<file path="src/rtl/pipeline_pkg.sv">
// Shared definitions for the 5-stage RISC-V pipeline.
//   XLEN       : datapath width
//   NOP_INSTR  : bubble instruction (addi x0,x0,0)
//   if_state_t : fetch-stage FSM states
package pipeline_pkg;

  localparam int XLEN = 32;

  localparam logic [XLEN-1:0] NOP_INSTR = 32'h0000_0013;

  typedef enum logic [1:0] {
    FETCH = 2'd0,  // request outstanding on the bus (valid=1)
    WAIT  = 2'd1,  // request accepted, waiting for the response
    HOLD  = 2'd2   // response parked in the buffer while decode is stalled
  } if_state_t;

endpackage

</file>
<file path="src/rtl/if_rsp_buffer.sv">
// One-entry holding register for an instruction response that arrived while
// the pipeline was stalled.
//   clk, rst_n : clock, async active-low reset
//   i_load     : capture i_data/i_pc and mark valid
//   i_clear    : drop the entry (wins over i_load)
//   i_data     : instruction word to capture
//   i_pc       : PC of that instruction
//   o_data     : held instruction
//   o_pc       : held PC
//   o_valid    : entry is occupied
module if_rsp_buffer
  import pipeline_pkg::*;
(
  input  logic            clk,
  input  logic            rst_n,
  input  logic            i_load,
  input  logic            i_clear,
  input  logic [XLEN-1:0] i_data,
  input  logic [XLEN-1:0] i_pc,
  output logic [XLEN-1:0] o_data,
  output logic [XLEN-1:0] o_pc,
  output logic            o_valid
);

  logic [XLEN-1:0] r_data;
  logic [XLEN-1:0] r_pc;
  logic            r_valid;

  always_ff @(posedge clk or negedge rst_n) begin
    if (!rst_n) begin
      r_data  <= '0;
      r_pc    <= '0;
      r_valid <= 1'b0;
    end else if (i_clear) begin
      r_valid <= 1'b0;
    end else if (i_load) begin
      r_data  <= i_data;
      r_pc    <= i_pc;
      r_valid <= 1'b1;
    end
  end

  assign o_data  = r_data;
  assign o_pc    = r_pc;
  assign o_valid = r_valid;

endmodule

</file>
<file path="src/rtl/if_stage.sv">
// Instruction-fetch stage: owns the PC, fetches over a single-outstanding
// request/response bus and drives the IF/ID register consumed by decode.
//   clk, rst_n       : clock, async active-low reset
//   stall            : hold PC and IF/ID
//   flush_if         : branch taken in decode; squash IF/ID, redirect PC
//   branch_target    : redirect PC (low two bits ignored)
//   imem_req_*       : fetch request (valid/ready/addr)
//   imem_rsp_*       : in-order response, one per accepted request
//   instr_ifid, pc_ifid, valid_ifid : IF/ID register
//   o_dbg_state      : current FSM state (if_state_t encoding)
//
// Handshake: a request transfers on a cycle where imem_req_valid and
// imem_req_ready are both high; the address holds steady while valid waits
// for ready, except when a flush redirects it. imem_rsp_valid has no ready:
// the stage always takes the response in the cycle it is presented.
module if_stage #(
  parameter logic [31:0] RESET_PC  = 32'h0000_0000,
  parameter logic [31:0] NOP_INSTR = pipeline_pkg::NOP_INSTR
) (
  input  logic        clk,
  input  logic        rst_n,
  input  logic        stall,
  input  logic        flush_if,
  input  logic [31:0] branch_target,
  output logic        imem_req_valid,
  output logic [31:0] imem_req_addr,
  input  logic        imem_req_ready,
  input  logic        imem_rsp_valid,
  input  logic [31:0] imem_rsp_data,
  output logic [31:0] instr_ifid,
  output logic [31:0] pc_ifid,
  output logic        valid_ifid,
  output logic [1:0]  o_dbg_state
);
  import pipeline_pkg::*;

  if_state_t   r_state, w_state_nxt;
  logic [31:0] r_pc, w_pc_nxt;
  logic [31:0] r_req_pc, w_req_pc_nxt;
  logic        r_drop, w_drop_nxt;
  logic        r_run;
  logic [31:0] r_instr, w_instr_nxt;
  logic [31:0] r_pc_ifid, w_pc_ifid_nxt;
  logic        r_valid_ifid, w_valid_ifid_nxt;

  logic        w_accept;
  logic [31:0] w_target;
  logic        w_buf_load, w_buf_clear;
  logic [31:0] w_buf_data, w_buf_pc;
  logic        w_buf_valid;

  // r_run keeps the request low while reset is held and for the cycle it
  // is released, so the first request appears one clock after release.
  assign imem_req_valid = r_run && (r_state == FETCH);
  assign imem_req_addr  = r_pc;
  assign w_accept       = imem_req_valid && imem_req_ready;
  assign w_target       = branch_target & 32'hFFFF_FFFC;

  assign instr_ifid  = r_instr;
  assign pc_ifid     = r_pc_ifid;
  assign valid_ifid  = r_valid_ifid;
  assign o_dbg_state = r_state;

  if_rsp_buffer u_buf (
    .clk     (clk),
    .rst_n   (rst_n),
    .i_load  (w_buf_load),
    .i_clear (w_buf_clear),
    .i_data  (imem_rsp_data),
    .i_pc    (r_req_pc),
    .o_data  (w_buf_data),
    .o_pc    (w_buf_pc),
    .o_valid (w_buf_valid)
  );

  always_ff @(posedge clk or negedge rst_n) begin
    if (!rst_n) r_state <= FETCH;
    else        r_state <= w_state_nxt;
  end

  always_comb begin
    w_state_nxt      = r_state;
    w_pc_nxt         = r_pc;
    w_req_pc_nxt     = r_req_pc;
    w_drop_nxt       = r_drop;
    w_instr_nxt      = r_instr;
    w_pc_ifid_nxt    = r_pc_ifid;
    w_valid_ifid_nxt = r_valid_ifid;
    w_buf_load       = 1'b0;
    w_buf_clear      = 1'b0;

    if (flush_if) begin
      w_instr_nxt      = NOP_INSTR;
      w_valid_ifid_nxt = 1'b0;
      w_pc_nxt         = w_target;
      w_buf_clear      = 1'b1;
      // A response still owed for the old PC must be swallowed before the
      // target can be fetched. A request accepted this very cycle is owed
      // too, so it is handled exactly like WAIT.
      if ((r_state == WAIT && !imem_rsp_valid) || (r_state == FETCH && w_accept)) begin
        w_state_nxt = WAIT;
        w_drop_nxt  = 1'b1;
      end else begin
        w_state_nxt = FETCH;
        w_drop_nxt  = 1'b0;
      end
    end else begin
      case (r_state)
        FETCH: begin
          if (!stall) begin
            w_instr_nxt      = NOP_INSTR;
            w_valid_ifid_nxt = 1'b0;
          end
          if (w_accept) begin
            w_state_nxt  = WAIT;
            w_req_pc_nxt = r_pc;
          end
        end
        WAIT: begin
          if (imem_rsp_valid) begin
            if (r_drop) begin
              w_drop_nxt  = 1'b0;
              w_state_nxt = FETCH;
              if (!stall) begin
                w_instr_nxt      = NOP_INSTR;
                w_valid_ifid_nxt = 1'b0;
              end
            end else if (!stall) begin
              w_instr_nxt      = imem_rsp_data;
              w_pc_ifid_nxt    = r_req_pc;
              w_valid_ifid_nxt = 1'b1;
              w_pc_nxt         = r_pc + 32'd4;
              w_state_nxt      = FETCH;
            end else begin
              w_buf_load  = 1'b1;
              w_state_nxt = HOLD;
            end
          end else if (!stall) begin
            w_instr_nxt      = NOP_INSTR;
            w_valid_ifid_nxt = 1'b0;
          end
        end
        HOLD: begin
          if (!stall) begin
            w_instr_nxt      = w_buf_data;
            w_pc_ifid_nxt    = w_buf_pc;
            w_valid_ifid_nxt = w_buf_valid;
            w_pc_nxt         = r_pc + 32'd4;
            w_buf_clear      = 1'b1;
            w_state_nxt      = FETCH;
          end
        end
        default: w_state_nxt = FETCH;
      endcase
    end
  end

  always_ff @(posedge clk or negedge rst_n) begin
    if (!rst_n) begin
      r_pc         <= RESET_PC & 32'hFFFF_FFFC;
      r_req_pc     <= '0;
      r_drop       <= 1'b0;
      r_run        <= 1'b0;
      r_instr      <= NOP_INSTR;
      r_pc_ifid    <= '0;
      r_valid_ifid <= 1'b0;
    end else begin
      r_pc         <= w_pc_nxt;
      r_req_pc     <= w_req_pc_nxt;
      r_drop       <= w_drop_nxt;
      r_run        <= 1'b1;
      r_instr      <= w_instr_nxt;
      r_pc_ifid    <= w_pc_ifid_nxt;
      r_valid_ifid <= w_valid_ifid_nxt;
    end
  end

endmodule

</file>
<file path="config.mk">
export PLATFORM = ihp-sg13g2
export DESIGN_NAME = if_stage
export DESIGN_NICKNAME = d
export VERILOG_FILES = /design/src/rtl/pipeline_pkg.sv /design/src/rtl/if_rsp_buffer.sv /design/src/rtl/if_stage.sv
export SDC_FILE = /design/constraint.sdc
export NUM_CORES = 1
export LEC_CHECK = 0
export BUFFER_PORTS_ARGS = -buffer_cell sg13g2_buf_4
export CAP_MARGIN = 20
export CELL_PAD_IN_SITES_DETAIL_PLACEMENT = 0
export CELL_PAD_IN_SITES_GLOBAL_PLACEMENT = 2
export CORE_MARGIN = 20
export CORE_UTILIZATION = 40
export CTS_BUF_LIST = sg13g2_buf_4
export DETAILED_ROUTE_END_ITERATION = 10
export PLACE_DENSITY = 0.91
export SYNTH_ARGS = -nofsm -noshare
export SYNTH_HDL_FRONTEND = slang
export SYNTH_HIERARCHICAL = 1
export SYNTH_SLANG_ARGS = --single-unit
</file>
<file path="constraint.sdc">
create_clock -name clk -period 2.09 [get_ports clk]
set_input_delay 0.1045 -clock clk [delete_from_list [all_inputs] [get_ports clk]]
set_output_delay 0.1045 -clock clk [all_outputs]
set_load 0.05 [all_outputs]
</file>
<file path="ihp-sg13g2_excerpts/config.mk">
# Excerpt of ihp-sg13g2/config.mk
# A value set with ?= is a default, which the design's own settings replace.
export DONT_USE_CELLS += \
sg13g2_lgcp_1 \
sg13g2_sighold \
sg13g2_slgcp_1 \
sg13g2_dfrbp_2
export CORE_MARGIN ?= 17.5
export PLACE_DENSITY ?= 0.65
export MIN_ROUTING_LAYER    ?= Metal2
export MAX_ROUTING_LAYER    ?= Metal5
</file>
<file path="ihp-sg13g2_excerpts/tech.lef">
# Excerpt of ihp-sg13g2/lef/sg13g2_tech.lef
LAYER Metal1
  TYPE ROUTING ;
  DIRECTION HORIZONTAL ;
  PITCH 0.42 ;
  WIDTH 0.16 ;
END Metal1
LAYER Metal2
  TYPE ROUTING ;
  DIRECTION VERTICAL ;
  PITCH 0.48 ;
  WIDTH 0.20 ;
END Metal2
LAYER Metal3
  TYPE ROUTING ;
  DIRECTION HORIZONTAL ;
  PITCH 0.42 ;
  WIDTH 0.20 ;
END Metal3
LAYER Metal4
  TYPE ROUTING ;
  DIRECTION VERTICAL ;
  PITCH 0.48 ;
  WIDTH 0.20 ;
END Metal4
LAYER Metal5
  TYPE ROUTING ;
  DIRECTION HORIZONTAL ;
  PITCH 0.42 ;
  WIDTH 0.20 ;
END Metal5
# Excerpt of ihp-sg13g2/lef/sg13g2_stdcell.lef
SITE CoreSite
  CLASS CORE ;
  SIZE 0.48 BY 3.78 ;
END CoreSite
</file>
<file path="ihp-sg13g2_excerpts/setRC.tcl">
# Excerpt of ihp-sg13g2/setRC.tcl
# Resistance in kohm and capacitance in pF, per um of wire. Final timing uses extracted values instead.
set_layer_rc -layer Metal2 -resistance 2.53519E-03 -capacitance 1.69121E-04
set_layer_rc -layer Metal3 -resistance 1.54329E-03 -capacitance 1.82832E-04
set_layer_rc -layer Metal4 -resistance 6.31424E-04 -capacitance 1.66454E-04
set_layer_rc -layer Metal5 -resistance 6.84051E-04 -capacitance 8.57431E-05
set_wire_rc -signal -resistance 2.07259E-03 -capacitance 1.73072E-04
set_wire_rc -clock -resistance 2.48603E-03 -capacitance 1.44812E-04
</file>
<file path="ihp-sg13g2_excerpts/cells.lib">
/* Parts of the Liberty data used for synthesis and timing (excerpt, values as in the source). It
   holds, for a selection of cell families, the type with the most instances after synthesis of run
   1. It also covers part of the worst setup path after synthesis of run 1. Delay tables are given
   for some arcs of that path, cut to the rows and columns near its slews and loads. Of an arc's
   conditions, only those that set its delay on the path are kept. The other tables are samples, cut
   to their first index points. Other cells, attributes and tables are omitted. */
/* ihp-sg13g2/lib/sg13g2_stdcell_typ_1p20V_25C.lib */
library (sg13g2_stdcell_typ_1p20V_25C) {
  delay_model : table_lookup;
  capacitive_load_unit (1,pf);
  leakage_power_unit : "1pW";
  time_unit : "1ns";
  voltage_unit : "1V";
  nom_temperature : 25;
  nom_voltage : 1.2;
  operating_conditions (sg13g2_stdcell_typ_1p20V_25C) {
    process : 1;
    temperature : 25;
    voltage : 1.2;
  }
  power_lut_template (POWER_7x7ds1) {
    variable_1 : input_transition_time;
    variable_2 : total_output_net_capacitance;
  }
  lu_table_template (TIMING_DELAY_7x7ds1) {
    variable_1 : input_net_transition;
    variable_2 : total_output_net_capacitance;
  }
  power_lut_template (passive_POWER_7x1ds1) {
    variable_1 : input_transition_time;
  }
  cell (sg13g2_buf_2) {
    area : 9.072;
    pin (X) {
      direction : "output";
      function : "A";
      timing () {
        related_pin : "A";
        timing_sense : positive_unate;
        timing_type : combinational;
        cell_rise (TIMING_DELAY_7x7ds1) {
          index_1 ("0.0966, 0.174");
          index_2 ("0.001, 0.0468, 0.078");
          values ( \
            "0.0935084, 0.164723, 0.20844", \
            "0.117733, 0.190429, 0.234213" \
          );
        }
      }
    }
    pin (A) {
      direction : "input";
      capacitance : 0.00261926;
    }
  }
  cell (sg13g2_dfrbpq_1) {
    area : 48.9888;
    cell_leakage_power : 510.516;
    pin (Q) {
      direction : "output";
      function : "IQ";
      timing () {
        related_pin : "CLK";
        timing_sense : non_unate;
        timing_type : rising_edge;
        cell_fall (TIMING_DELAY_7x7ds1) {
          index_1 ("0.0186, 0.0966");
          index_2 ("0.039, 0.0648, 0.108");
          values ( \
            "0.243731, 0.300859, 0.396453", \
            "0.281603, 0.338701, 0.434144" \
          );
        }
      }
    }
    pin (CLK) {
      direction : "input";
      capacitance : 0.00276968;
      internal_power () {
        rise_power (passive_POWER_7x1ds1) {
          index_1 ("0.0186, 0.0966, 0.174");
          values ( \
            "0.0110468, 0.0106605, 0.0106869" \
          );
        }
      }
    }
    pin (D) {
      direction : "input";
      capacitance : 0.00141962;
    }
    pin (RESET_B) {
      direction : "input";
      capacitance : 0.00508666;
    }
    ff (IQ,IQN) {
      clear : "RESET_B'";
      clocked_on : "CLK";
      next_state : "D";
    }
  }
  cell (sg13g2_mux2_1) {
    area : 18.144;
    cell_leakage_power : 246.339;
    pin (X) {
      direction : "output";
      function : "(!S*A0)+(S*A1)";
      internal_power () {
        related_pin : "S";
        rise_power (POWER_7x7ds1) {
          index_1 ("0.0186, 0.0966, 0.174");
          index_2 ("0.001, 0.0234");
          values ( \
            "0.00907677, 0.00945737", \
            "0.00898543, 0.00934673", \
            "0.00895423, 0.00924473" \
          );
        }
      }
    }
    pin (A0) {
      direction : "input";
      capacitance : 0.00278055;
    }
    pin (A1) {
      direction : "input";
      capacitance : 0.00288461;
    }
    pin (S) {
      direction : "input";
      capacitance : 0.00505031;
    }
  }
  cell (sg13g2_mux2_2) {
    area : 19.9584;
    pin (X) {
      direction : "output";
      function : "(!S*A0)+(S*A1)";
      timing () {
        related_pin : "S";
        timing_sense : negative_unate;
        timing_type : combinational;
        when : "(A0 * !A1)";
        cell_fall (TIMING_DELAY_7x7ds1) {
          index_1 ("0.0966, 0.174, 0.3294");
          index_2 ("0.001, 0.0468");
          values ( \
            "0.193317, 0.272163", \
            "0.214624, 0.293276", \
            "0.245266, 0.323874" \
          );
        }
      }
    }
    pin (A0) {
      direction : "input";
      capacitance : 0.00277208;
    }
    pin (A1) {
      direction : "input";
      capacitance : 0.00287527;
    }
    pin (S) {
      direction : "input";
      capacitance : 0.00504218;
    }
  }
  cell (sg13g2_nand2_1) {
    area : 7.2576;
    cell_leakage_power : 81.2456;
    pin (Y) {
      direction : "output";
      function : "!(A*B)";
      timing () {
        related_pin : "B";
        timing_sense : negative_unate;
        timing_type : combinational;
        cell_fall (TIMING_DELAY_7x7ds1) {
          index_1 ("0.6408, 1.263");
          index_2 ("0.001, 0.0234, 0.039");
          values ( \
            "0.116725, 0.327295, 0.421046", \
            "0.151386, 0.445147, 0.56843" \
          );
        }
      }
    }
    pin (A) {
      direction : "input";
      capacitance : 0.00288593;
    }
    pin (B) {
      direction : "input";
      capacitance : 0.00297812;
    }
  }
  cell (sg13g2_nor2_1) {
    area : 7.2576;
    pin (Y) {
      direction : "output";
      function : "!(A+B)";
      timing () {
        related_pin : "B";
        timing_sense : negative_unate;
        timing_type : combinational;
        cell_rise (TIMING_DELAY_7x7ds1) {
          index_1 ("0.0966, 0.174, 0.3294");
          index_2 ("0.001, 0.0234, 0.039");
          values ( \
            "0.0583183, 0.203188, 0.293381", \
            "0.0706742, 0.236449, 0.327929", \
            "0.0875366, 0.294866, 0.395804" \
          );
        }
      }
    }
    pin (A) {
      direction : "input";
      capacitance : 0.00304068;
    }
    pin (B) {
      direction : "input";
      capacitance : 0.00291906;
    }
  }
  cell (sg13g2_nor3_1) {
    area : 9.072;
    pin (Y) {
      direction : "output";
      function : "!(A+B+C)";
      timing () {
        related_pin : "B";
        timing_sense : negative_unate;
        timing_type : combinational;
        cell_rise (TIMING_DELAY_7x7ds1) {
          index_1 ("0.174, 0.3294, 0.6408");
          index_2 ("0.039, 0.0648");
          values ( \
            "0.462346, 0.688677", \
            "0.51581, 0.743072", \
            "0.614888, 0.851935" \
          );
        }
      }
    }
    pin (A) {
      direction : "input";
      capacitance : 0.00301098;
    }
    pin (B) {
      direction : "input";
      capacitance : 0.00302226;
    }
    pin (C) {
      direction : "input";
      capacitance : 0.00289876;
    }
  }
}
</file>
== Use of the excerpt's cells after synthesis of run 1 ==
{| class="wikitable"
|+ Instances and area
! cell !! number !! area of all instances (sq um)
|-
| dfrbpq_1 || 194 || 9503.8
|-
| mux2_1 || 154 || 2794.2
|-
| nand2_1 || 71 || 515.3
|-
| buf_2 || 17 || 154.2
|-
| nor2_1 || 10 || 72.6
|-
| nor3_1 || 7 || 63.5
|-
| mux2_2 || 1 || 20.0
|-
| types not in the excerpt (26) || 251 || 3108.5
|-
| total || 705 || 16232.1
|}

== Slew, load and delay along the worst setup path after synthesis of run 1 ==
Ideal clock, no wire load.

* Kind: reg-to-reg
* Clock arrival at the launching flip-flop: 0.0000 ns

{| class="wikitable"
|+ Arc by arc
! cell !! arc !! edges !! slew at the input (ns) !! fanout !! load (pF) !! cell delay (ns)
|-
| dfrbpq_1 || CLK to Q || rise to fall || 0.0000 || 7 || 0.0688 || 0.3007
|-
| nor3_1 || B to Y || fall to rise || 0.2140 || 2 || 0.0531 || 0.5999
|-
| nand2_1 || B to Y || rise to fall || 0.6834 || 3 || 0.0089 || 0.1954
|-
| nor2_1 || B to Y || fall to rise || 0.1432 || 3 || 0.0080 || 0.1149
|-
| buf_2 || A to X || rise to rise || 0.1030 || 10 || 0.0510 || 0.1727
|-
| mux2_2 || S to X || rise to fall || 0.1129 || 1 || 0.0014 || 0.1986
|}

* Data arrival time: 1.5821 ns
* Required time: 1.9650 ns
* Slack: 0.3829 ns

==> metrics.txt, run 1 <==
number of buffers on the longest clock path=3; first-pass GRT wire length=between 40 and 50 mm; CTS H-tree lvls=5; starting utilization of the core area=0.4106; DRC errors left=0; headroom to the max-slew limit=0.8532; IO Count=170; diode count=0; kind of path behind the tightest hold check=in -> reg; Die Span Y=241.5 µm; floorplan die area=between 50000 and 60000 µm²; placed insts=919; maxcap violations=0; area used by multi-input combinational logic=slightly below 6000 µm²; routed length per placed instance=roughly 30 µm; post-synthesis instance area=16230 µm²; top flip-flop cell by instance count after synthesis=dfrbpq_1; DPL Wire Length=between 20 and 25 mm; Worst-Margin Slew=0.3682 ns; via count normalized by instance count=5.897; number of detailed-route iterations in the first pass=4; initial DRC count=255; non-filler cells, final=1044; initial antenna violation count=0; data arrival time of the worst path=2.15 ns; number of vias in the routed layout=between 6000 and 7000; Crit path largest cell delay=0.38 ns; cell with the largest stage delay on the worst path=dlygate4sd3_1; highest ir drop seen on vdd=9.605 mV; critical path endpoint category=register; part of the total power dissipated in the clock network=0.168; synthesized area divided by synthesized cell count=23.03 µm²; core region area=between 30000 and 40000 µm²; Std-Cell Rows=52; minimum period implied by the final worst setup slack=1.872 ns; setup tns final=0 ns; Util after Layout=0.5196; gp weighted congestion=0.5354; via count of the first global-routing pass=6881; commonest non-fill, non-tap cell in the layout=buf_4; crit-path max FO=7; status=complete, but fails checks; wire length on Metal2=16.72 mm; width of the die=241.5 µm; Power per Cell Area=494.8 nW/µm²; clock insertion delay at the later pin of the skew report=0.40 ns; commonest non-fill, non-tap cells in the layout=buf_4 (214), dfrbpq_1 (194), mux2_1 (154); clock root buffer=buf_4; final hold violation count=0; CP Class=reg -> reg; max-fanout violation count=1; crit share post-route=0.8959; worst slack at placement=approximately 0.35 ns; library cells used by synthesis=33; Seq cells post-synth=around 190; number of port buffers=approximately 170; placed cell areas=18610 µm²; number of fill cells in the layout=2110; Final setup violation count=0; Peak Freq=534.1 MHz; Hold-fix buffers, CTS=72; Metal4 WL post-DR=~100 µm; Resized Gates After CTS=0; setup slack of the critical path after layout=0.2176 ns; Synth Instances=705; Routed Wire Length=31.66 mm; static leakage power=about 1300 nW; fin nets=~1100; Yosys Warn Count=4; Total Routing Usage GR=0.07261; number of nets with antenna violations after routing=0; Sequential Area=9504 µm²; layout cell share with drive strength beyond 1=0.2443; violated checks=fanout limit; Detail Route Metal3 WL=14.83 mm; buffer count from post-CTS setup fixing=0; total global routing overflow=0; series of cell instances along the critical path=nor2b_1 > a21oi_2 > buf_1 > nor4_1 > xnor2_1 > o21ai_1 > dlygate4sd3_1; required time at the worst-slack endpoint=2.37 ns; setup repair after global routing missed its margin=no; sw power=0.002217 W; largest net degree at the start of global routing=17; TritonCTS clock tree=built; total internal power=about 0.0079 W; number of well taps=0; clock-pin slew reported for the worst setup and hold paths after clock tree synthesis=0.05 ns; CTS Buf Count=49; launching element type of the critical path=register; sinks on the clock net=194; Final Max Tran Viols=0; layout overhead on the synthesized area=26.52%; maximum clock skew at final layout=0.009984 ns; final instance area=around 21000 µm²; register share of total power=0.637; combinational share of power=0.195; switching part of the total power=0.2182; register area share after synthesis=0.5855
## per-stage QoR
stage                     hold WS [ns]  total power [W]
after CTS                      0.01004          0.01024
after detailed placement        0.2709         0.008447
final                           0.2455          0.01016
after floorplan                 0.1858         0.007631
after global routing            0.1998          0.01056
after global placement          0.2703         0.008415
## synthesized netlist by cell type, types with 8 or more instances
cell type  instances  area, µm²
dfrbpq_1         194       9504
mux2_1           154       2794
nand2_1           71      515.3
o21ai_1           62      562.5
a22oi_1           36      390.5
xnor2_1           28      406.4
buf_1             20      145.2
nor4_2            20      435.5
buf_2             17      154.2
inv_1             15      81.65
nand3_1           12      108.9
nor2_1            10      72.58
buf_16             8      362.9
## area by class of cell
type                       instances  share of cell area
clock buffer                      49             0.03463
clock inverter                     2           0.0005300
inverter                          15            0.003975
multi-input combinational        437              0.2809
sequential                       194              0.4627
tie                                5            0.001767
timing repair buffer             342              0.2155
## final timing paths
path / from / endpoint / slack, ns / depth (start not counted)
setup / recovery: o_dbg_state[1] / imem_req_addr[7] / 0.22 / 7
hold / removal: branch_target[20] / imem_req_addr[20] / 0.25 / 4
setup reg to reg: o_dbg_state[1] / imem_req_addr[7] / 0.22 / 7
hold reg to reg: instr_ifid[10] / instr_ifid[10] / 0.29 / 2
max in group asynchronous: rst_n / pc_ifid[22] / 1.10 / 5
min in group asynchronous: rst_n / instr_ifid[17] / 0.28 / 2
## cells by family after synthesis
group	synth area share
other	0.0008942
buffers and inverters	0.05824
xor gates and xnor gates	0.02593
muxes	0.1734
and+or+nand+nor	0.09389
DFF	0.5855
AOI/OAI and AO/OA	0.06218
## state kept, by name, indices dropped and copies added (netlist names)
name	count
r_drop	1
o_dbg_state	2
u_buf/o_valid	1
imem_req_addr	30
r_run	1
u_buf/o_pc	32
r_req_pc	30
u_buf/o_data	32
pc_ifid	32
instr_ifid	32
valid_ifid	1
## routing by layer
layer   up-vias  part of all wire  GRT usage
Metal1     3315                 -          -
Metal2     2806              0.53     0.1736
Metal3       35              0.47     0.1221
Metal5        -                 0          0
Metal4        0            0.0032          0
## power groups by stage
stage	Clock (W)	Combinational (W)	Sequential, W
4_1_cts	0.00175	0.00201	0.00648
6_report	0.00171	0.00198	0.00647
2_1_floorplan	0	0.000659	0.00697
3_5_place_dp	0	0.00191	0.00654
5_1_grt	0.00190	0.00212	0.00655
3_3_place_gp	0	0.00189	0.00653
## critical path: cells and delay by family (launching register included)
kind | cells | cell delay [ns]
flip-flops | 1 | 0.26
XOR/XNOR | 1 | 0.13
buffers and inverters | 2 | 0.57
AO/OA/AOI/OAI | 2 | 0.27
AND/OR/NAND/NOR | 2 | 0.51
(Power assumes the default switching activity.)
==> run 2, diff against run 1 <==
--- a/config.mk
+++ b/config.mk
@@ -9,6 +9,7 @@
 export CAP_MARGIN = 20
 export CELL_PAD_IN_SITES_DETAIL_PLACEMENT = 0
 export CELL_PAD_IN_SITES_GLOBAL_PLACEMENT = 2
+export CORE_ASPECT_RATIO = 0.6
 export CORE_MARGIN = 20
 export CORE_UTILIZATION = 40
 export CTS_BUF_LIST = sg13g2_buf_4
==> run 2 against run 1 <==
  * The flow still finishes with violations (fanout limit)
  * Sequential power about the same
  * Cell count decreased by 0.29%
  * Core utilization up 0.26 points
  * Maximum frequency increased by 4.4%
  * Die area is 0.91% higher
  * Combinational power barely moved
  * Largest power group unchanged
==> metrics.txt, run 2 (synthesis gave the netlist of run 1 again) <==
status=complete, but fails checks (unchanged); violated checks=fanout limit (unchanged); critical path endpoint category=register (unchanged); worst r2r dst=u_buf/o_data[20] (was imem_req_addr[7]); number of buffers on the longest clock path=3 (unchanged); Worst-Margin Slew=0.5230 ns (was 0.3682 ns); DRC errors left=0 (unchanged); via count of the first global-routing pass=6947 (was 6881); clock root buffer=buf_4 (unchanged); via count normalized by instance count=6.043 (was 5.897); Worst setup startpoint=o_dbg_state[0] (was o_dbg_state[1]); starting utilization of the core area=0.4134 (was 0.4106); required time at the worst-slack endpoint=2.37 ns (about the same); CP Class=reg -> reg (unchanged); layout overhead on the synthesized area=26.30% (was 26.52%); crit share post-route=0.8579 (was 0.8959); Std-Cell Rows=40 (was 52); gp weighted congestion=0.5171 (was 0.5354); floorplan die area=58830 µm² (was 58300 µm²); placed insts=922 (was 919); setup repair after global routing missed its margin=no (unchanged); number of fill cells in the layout=2082 (was 2110); placed cell areas=18670 µm² (was 18610 µm²); headroom to the max-slew limit=0.7914 (was 0.8532); fin nets=1111 (was 1114); largest net degree at the start of global routing=17 (unchanged); crit-path max FO=8 (was 7); final hold violation count=0 (unchanged); Total Routing Usage GR=0.07282 (was 0.07261); switching part of the total power=0.2198 (was 0.2182); IO Count=170 (unchanged); worst slack at placement=0.3169 ns (was 0.3456 ns); Util after Layout=0.5222 (was 0.5196); part of the total power dissipated in the clock network=0.171 (was 0.168); number of detailed-route iterations in the first pass=4 (unchanged); register share of total power=0.636 (was 0.637); first-pass GRT wire length=49.89 mm (was 48.97 mm); maxcap violations=0 (unchanged); DPL Wire Length=25.11 mm (was 24.34 mm); sw power=0.002235 W (was 0.002217 W); width of the die=300.1 µm (was 241.5 µm); highest ir drop seen on vdd=6.911 mV (was 9.605 mV); non-filler cells, final=1041 (was 1044); setup tns final=0 ns (unchanged); number of port buffers=165 (unchanged); final instance area=20500 µm² (was 20540 µm²); CTS Buf Count=49 (unchanged); total global routing overflow=0 (unchanged); Die Span Y=196.0 µm (was 241.5 µm); layout cell share with drive strength beyond 1=0.2469 (was 0.2443); Peak Freq=557.7 MHz (was 534.1 MHz); CTS H-tree lvls=5 (unchanged); combinational share of power=0.193 (was 0.195); clock-pin slew reported for the worst setup and hold paths after clock tree synthesis=0.05 ns (about the same); max-fanout violation count=1 (unchanged); routed length per placed instance=31.56 µm (was 30.32 µm); number of vias in the routed layout=6291 (was 6156); commonest non-fill, non-tap cells in the layout=buf_4 (218), dfrbpq_1 (194), mux2_1 (154) (was buf_4 (214), dfrbpq_1 (194), mux2_1 (154)); number of nets with antenna violations after routing=0 (unchanged); launching element type of the critical path=register (unchanged); initial antenna violation count=0 (unchanged); total internal power=0.007934 W (was 0.007943 W); Hold Path Cell Cnt=4 (unchanged); Routed Wire Length=32.85 mm (was 31.66 mm); initial DRC count=174 (was 255); kind of path behind the tightest hold check=in -> reg (unchanged); number of well taps=0 (unchanged); TritonCTS clock tree=built (unchanged); Resized Gates After CTS=0 (unchanged); Power per Cell Area=496.0 nW/µm² (was 494.8 nW/µm²); reg2reg setup slack=0.30 ns (was 0.22 ns); setup slack of the critical path after layout=0.2971 ns (was 0.2176 ns); commonest non-fill, non-tap cell in the layout=buf_4 (unchanged); number of cells traversed by the worst register-to-register path=7 (unchanged); sinks on the clock net=194 (unchanged); data arrival time of the worst path=2.07 ns (was 2.15 ns); maximum clock skew at final layout=0.01868 ns (was 0.009984 ns); static leakage power=1331 nW (was 1344 nW); Worst setup endpoint=u_buf/o_data[20] (was imem_req_addr[7]); core region area=39260 µm² (was 39530 µm²); Final Max Tran Viols=0 (unchanged); clock insertion delay at the later pin of the skew report=0.41 ns (was 0.40 ns); minimum period implied by the final worst setup slack=1.793 ns (was 1.872 ns); Final setup violation count=0 (unchanged); reg2reg start=o_dbg_state[0] (was o_dbg_state[1]); diode count=0 (unchanged)
==> run 2: cell count changes in the layout (fill, tap and decap cells not counted) <==
| cell | previous run | this run |
|---|---|---|
| buf_4 | 214 | 218 |
| buf_2 | 14 | 11 |
| buf_1 | 86 | 87 |
| buf_8 | 3 | 4 |
| dlygate4sd3_1 | 74 | 68 |
==> run 2: metrics by stage <==
step	hold WS, ns	power, W
after floorplan	0.1858	0.007631
after global placement	0.2698	0.008407
after detailed placement	0.2706	0.008441
after CTS	0.1714	0.01025
after global routing	0.1661	0.01057
final	0.1702	0.01017
==> run 2: area by class of cell <==
| cell class | instances | area [µm²] | share of cell area |
|---|---|---|---|
| multi-input cells | 437 | 5770 | 0.2814 |
| tie cells | 5 | 36.29 | 0.001770 |
| flip-flops and latches | 194 | 9504 | 0.4635 |
| clock buffers | 49 | 711.2 | 0.03469 |
| repair buffers | 339 | 4389 | 0.2141 |
| inverters | 15 | 81.65 | 0.003982 |
| clock inverters | 2 | 10.89 | 0.0005310 |
==> run 2: power groups by stage <==
stage	combinational, W	clock, W	sequential, W
2_1_floorplan	0.000659	0	0.00697
3_3_place_gp	0.00189	0	0.00652
3_5_place_dp	0.00191	0	0.00653
4_1_cts	0.00199	0.00178	0.00648
5_1_grt	0.00210	0.00193	0.00654
6_report	0.00197	0.00174	0.00647
==> run 2: worst min-delay path by stage <==
stage | from | endpoint | slack (ns)
2_1_floorplan | imem_rsp_valid | o_dbg_state[0] | 0.19
3_3_place_gp | imem_rsp_valid | o_dbg_state[0] | 0.27
3_5_place_dp | branch_target[15] | imem_req_addr[15] | 0.27
4_1_cts | imem_req_ready | r_req_pc[8] | 0.17
5_1_grt | imem_req_ready | r_req_pc[8] | 0.17
6_report | imem_req_ready | r_req_pc[8] | 0.17
==> run 2: critical path, stage by stage, from the launching register on <==
cell      delay (ns)
dfrbpq_1        0.26
nor2b_2         0.18
and2_1          0.22
and3_1          0.18
nor2b_2         0.31
buf_4           0.24
buf_1           0.12
mux2_1          0.17
==> run 2: timing repair <==
action / CTS / global route
hold endpoints to repair: 100 / 0
setup buffers: 0 / 0
hold buffers: 68 / 0
==> run 2: per-layer routing <==
layer,global-route usage,routed length (µm),share of wire,vias up
Metal1,-,-,-,3324
Metal2,0.1581,16150,0.49,2905
Metal3,0.1349,16430,0.50,53
Metal4,0,251,0.0076,9
Metal5,0,18,0.00055,-
==> run 3, diff against run 2 <==
--- a/config.mk
+++ b/config.mk
@@ -11,10 +11,10 @@
 export CELL_PAD_IN_SITES_GLOBAL_PLACEMENT = 2
 export CORE_ASPECT_RATIO = 0.6
 export CORE_MARGIN = 20
-export CORE_UTILIZATION = 40
+export CORE_UTILIZATION = 37
 export CTS_BUF_LIST = sg13g2_buf_4
 export DETAILED_ROUTE_END_ITERATION = 10
-export PLACE_DENSITY = 0.91
+export PLACE_DENSITY = 0.89
 export SYNTH_ARGS = -nofsm -noshare
 export SYNTH_HDL_FRONTEND = slang
 export SYNTH_HIERARCHICAL = 1
==> constraint.sdc (replaced) <==
create_clock -name clk -period 1.55 [get_ports clk]
set_input_delay 0.0775 -clock clk [delete_from_list [all_inputs] [get_ports clk]]
set_output_delay 0.0775 -clock clk [all_outputs]
set_load 0.05 [all_outputs]
==> run 3 against run 2 <==
  * The flow still finishes with violations (fanout limit)
  * Cell area up 1.0%
  * Combinational power increased by 37%
  * Cell count is 1.8% higher
  * Die area is 6.7% higher
  * Register-to-register slack lost 0.17 ns
  * Sequential share of layout area down 0.47 points
  * Core utilization is 3.9 points lower
  * First-iteration DRC count is 41% higher
  * Count of clock-buffer cells in the layout is the same
  * Flip-flop and latch count stayed put
  * Sequential power increased by 34%
==> metrics.txt, run 3 (synthesis gave the netlist of run 1 again) <==
status=complete, but fails checks (unchanged); violated checks=fanout limit (unchanged); initial antenna violation count=0 (unchanged); Resized Gates After CTS=0 (unchanged); reg2reg setup slack=0.12 ns (was 0.30 ns); layout cell share with drive strength beyond 1=0.2547 (was 0.2469); number of vias in the routed layout=6360 (was 6291); launching element type of the critical path=register (unchanged); number of fill cells in the layout=2377 (was 2082); Peak Freq=701.1 MHz (was 557.7 MHz); fin nets=1129 (was 1111); Power per Cell Area=662.9 nW/µm² (was 496.0 nW/µm²); gp weighted congestion=0.5494 (was 0.5171); Routed Wire Length=32.86 mm (was 32.85 mm); initial DRC count=245 (was 174); DPL Wire Length=25.30 mm (was 25.11 mm); Final Max Tran Viols=0 (unchanged); static leakage power=1545 nW (was 1331 nW); maxcap violations=0 (unchanged); Final setup violation count=0 (unchanged); buffer count from post-CTS setup fixing=0 (unchanged); minimum period implied by the final worst setup slack=1.426 ns (was 1.793 ns); layout overhead on the synthesized area=27.62% (was 26.30%); TritonCTS clock tree=built (unchanged); setup repair after global routing missed its margin=no (unchanged); floorplan die area=62780 µm² (was 58830 µm²); commonest non-fill, non-tap cells in the layout=buf_4 (218), dfrbpq_1 (193), mux2_1 (154) (was buf_4 (218), dfrbpq_1 (194), mux2_1 (154)); CTS Buf Count=49 (unchanged); critical path endpoint category=register (unchanged); Worst-Margin Slew=0.3033 ns (was 0.5230 ns); headroom to the max-slew limit=0.8790 (was 0.7914); data arrival time of the worst path=1.72 ns (was 2.07 ns); setup slack of the critical path after layout=0.1237 ns (was 0.2971 ns); number of detailed-route iterations in the first pass=4 (unchanged); diode count=0 (unchanged); DRC errors left=0 (unchanged); number of port buffers=165 (unchanged); worst slack at placement=0.1119 ns (was 0.3169 ns); CP Class=reg -> reg (unchanged); Hold-fix buffers, CTS=67 (was 68); largest net degree at the start of global routing=17 (unchanged); number of buffers on the longest clock path=3 (unchanged); commonest non-fill, non-tap cell in the layout=buf_4 (unchanged); number of nets with antenna violations after routing=0 (unchanged); clock-pin slew reported for the worst setup and hold paths after clock tree synthesis=0.05 ns (about the same); Die Span Y=202.3 µm (was 196.0 µm); placed insts=941 (was 922); core region area=42900 µm² (was 39260 µm²); clock insertion delay at the later pin of the skew report=0.41 ns (about the same); non-filler cells, final=1060 (was 1041); kind of path behind the tightest hold check=in -> async (was in -> reg); total global routing overflow=0 (unchanged); crit share post-route=0.9202 (was 0.8579); first-pass GRT wire length=50.36 mm (was 49.89 mm); max-fanout violation count=1 (unchanged); starting utilization of the core area=0.3784 (was 0.4134); CTS H-tree lvls=5 (unchanged); clock root buffer=buf_4 (unchanged); required time at the worst-slack endpoint=1.84 ns (was 2.37 ns); via count normalized by instance count=6.000 (was 6.043); Std-Cell Rows=42 (was 40); number of well taps=0 (unchanged); IO Count=170 (unchanged); Total Routing Usage GR=0.06902 (was 0.07282); final hold violation count=0 (unchanged); sinks on the clock net=194 (unchanged); Min Hold Slack=0.03759 ns (was 0.1702 ns); crit-path max FO=8 (unchanged); maximum clock skew at final layout=0.007148 ns (was 0.01868 ns); routed length per placed instance=31.00 µm (was 31.56 µm); setup tns final=0 ns (unchanged); width of the die=310.4 µm (was 300.1 µm); highest ir drop seen on vdd=9.440 mV (was 6.911 mV); via count of the first global-routing pass=7132 (was 6947)
## run 3: cell count changes in the layout (fill, tap and decap cells not counted)
cell           delta
buf_8             +4
dlygate4sd3_1     -1
dfrbpq_2          +1
nor3_2            +1
buf_1             +8
dfrbpq_1          -1
inv_1             +1
buf_2             +7
nor3_1            -1
## run 3: report_power, final
group	internal, W	switching, W
sequential	0.00824	0.000460
combinational	0.00131	0.00139
clock	0.00116	0.00117
## run 3: critical path, cell delays in order (launching register included)
cell	delay (ns)
dfrbpq_1	0.21
nor2b_1	0.20
buf_2	0.22
buf_2	0.19
buf_1	0.17
mux2_1	0.20
mux2_1	0.12
## run 3: area by class of cell
type | instances | area [µm²] | share of cell area
Clock buffer | 49 | 711.2 | 0.03433
Clock inverter | 3 | 16.33 | 0.0007882
Inverter | 15 | 81.65 | 0.003941
Multi-Input combinational cell | 437 | 5777 | 0.2789
Sequential cell | 194 | 9506 | 0.4588
Tie cell | 5 | 36.29 | 0.001752
Timing Repair Buffer | 357 | 4589 | 0.2215
## run 3: final timing paths
path,end,depth (start not counted),from
max,pc_ifid[3],6,o_dbg_state[1]
min,u_buf/o_data[23],2,rst_n
max reg2reg,pc_ifid[3],6,o_dbg_state[1]
min reg2reg,instr_ifid[9],2,instr_ifid[9]
max in group asynchronous,imem_req_addr[26],4,rst_n
min in group clk,imem_req_addr[19],4,branch_target[19]
## run 3: per-layer routing
layer,wire (µm),global-route usage,up-vias
Metal5,0,0,-
Metal4,182,0.0003394,0
Metal3,16400,0.1262,40
Metal2,16280,0.1516,2969
Metal1,-,-,3351
## run 3: per-stage QoR
step                        util  cell area, µm²  total power [W]
after floorplan                -           16260          0.01029
after global placement    0.4404           18900          0.01138
after detailed placement  0.4404           18900          0.01142
after CTS                 0.4829           20720          0.01384
after global routing      0.4829           20720          0.01426
final                     0.4829           20720          0.01373
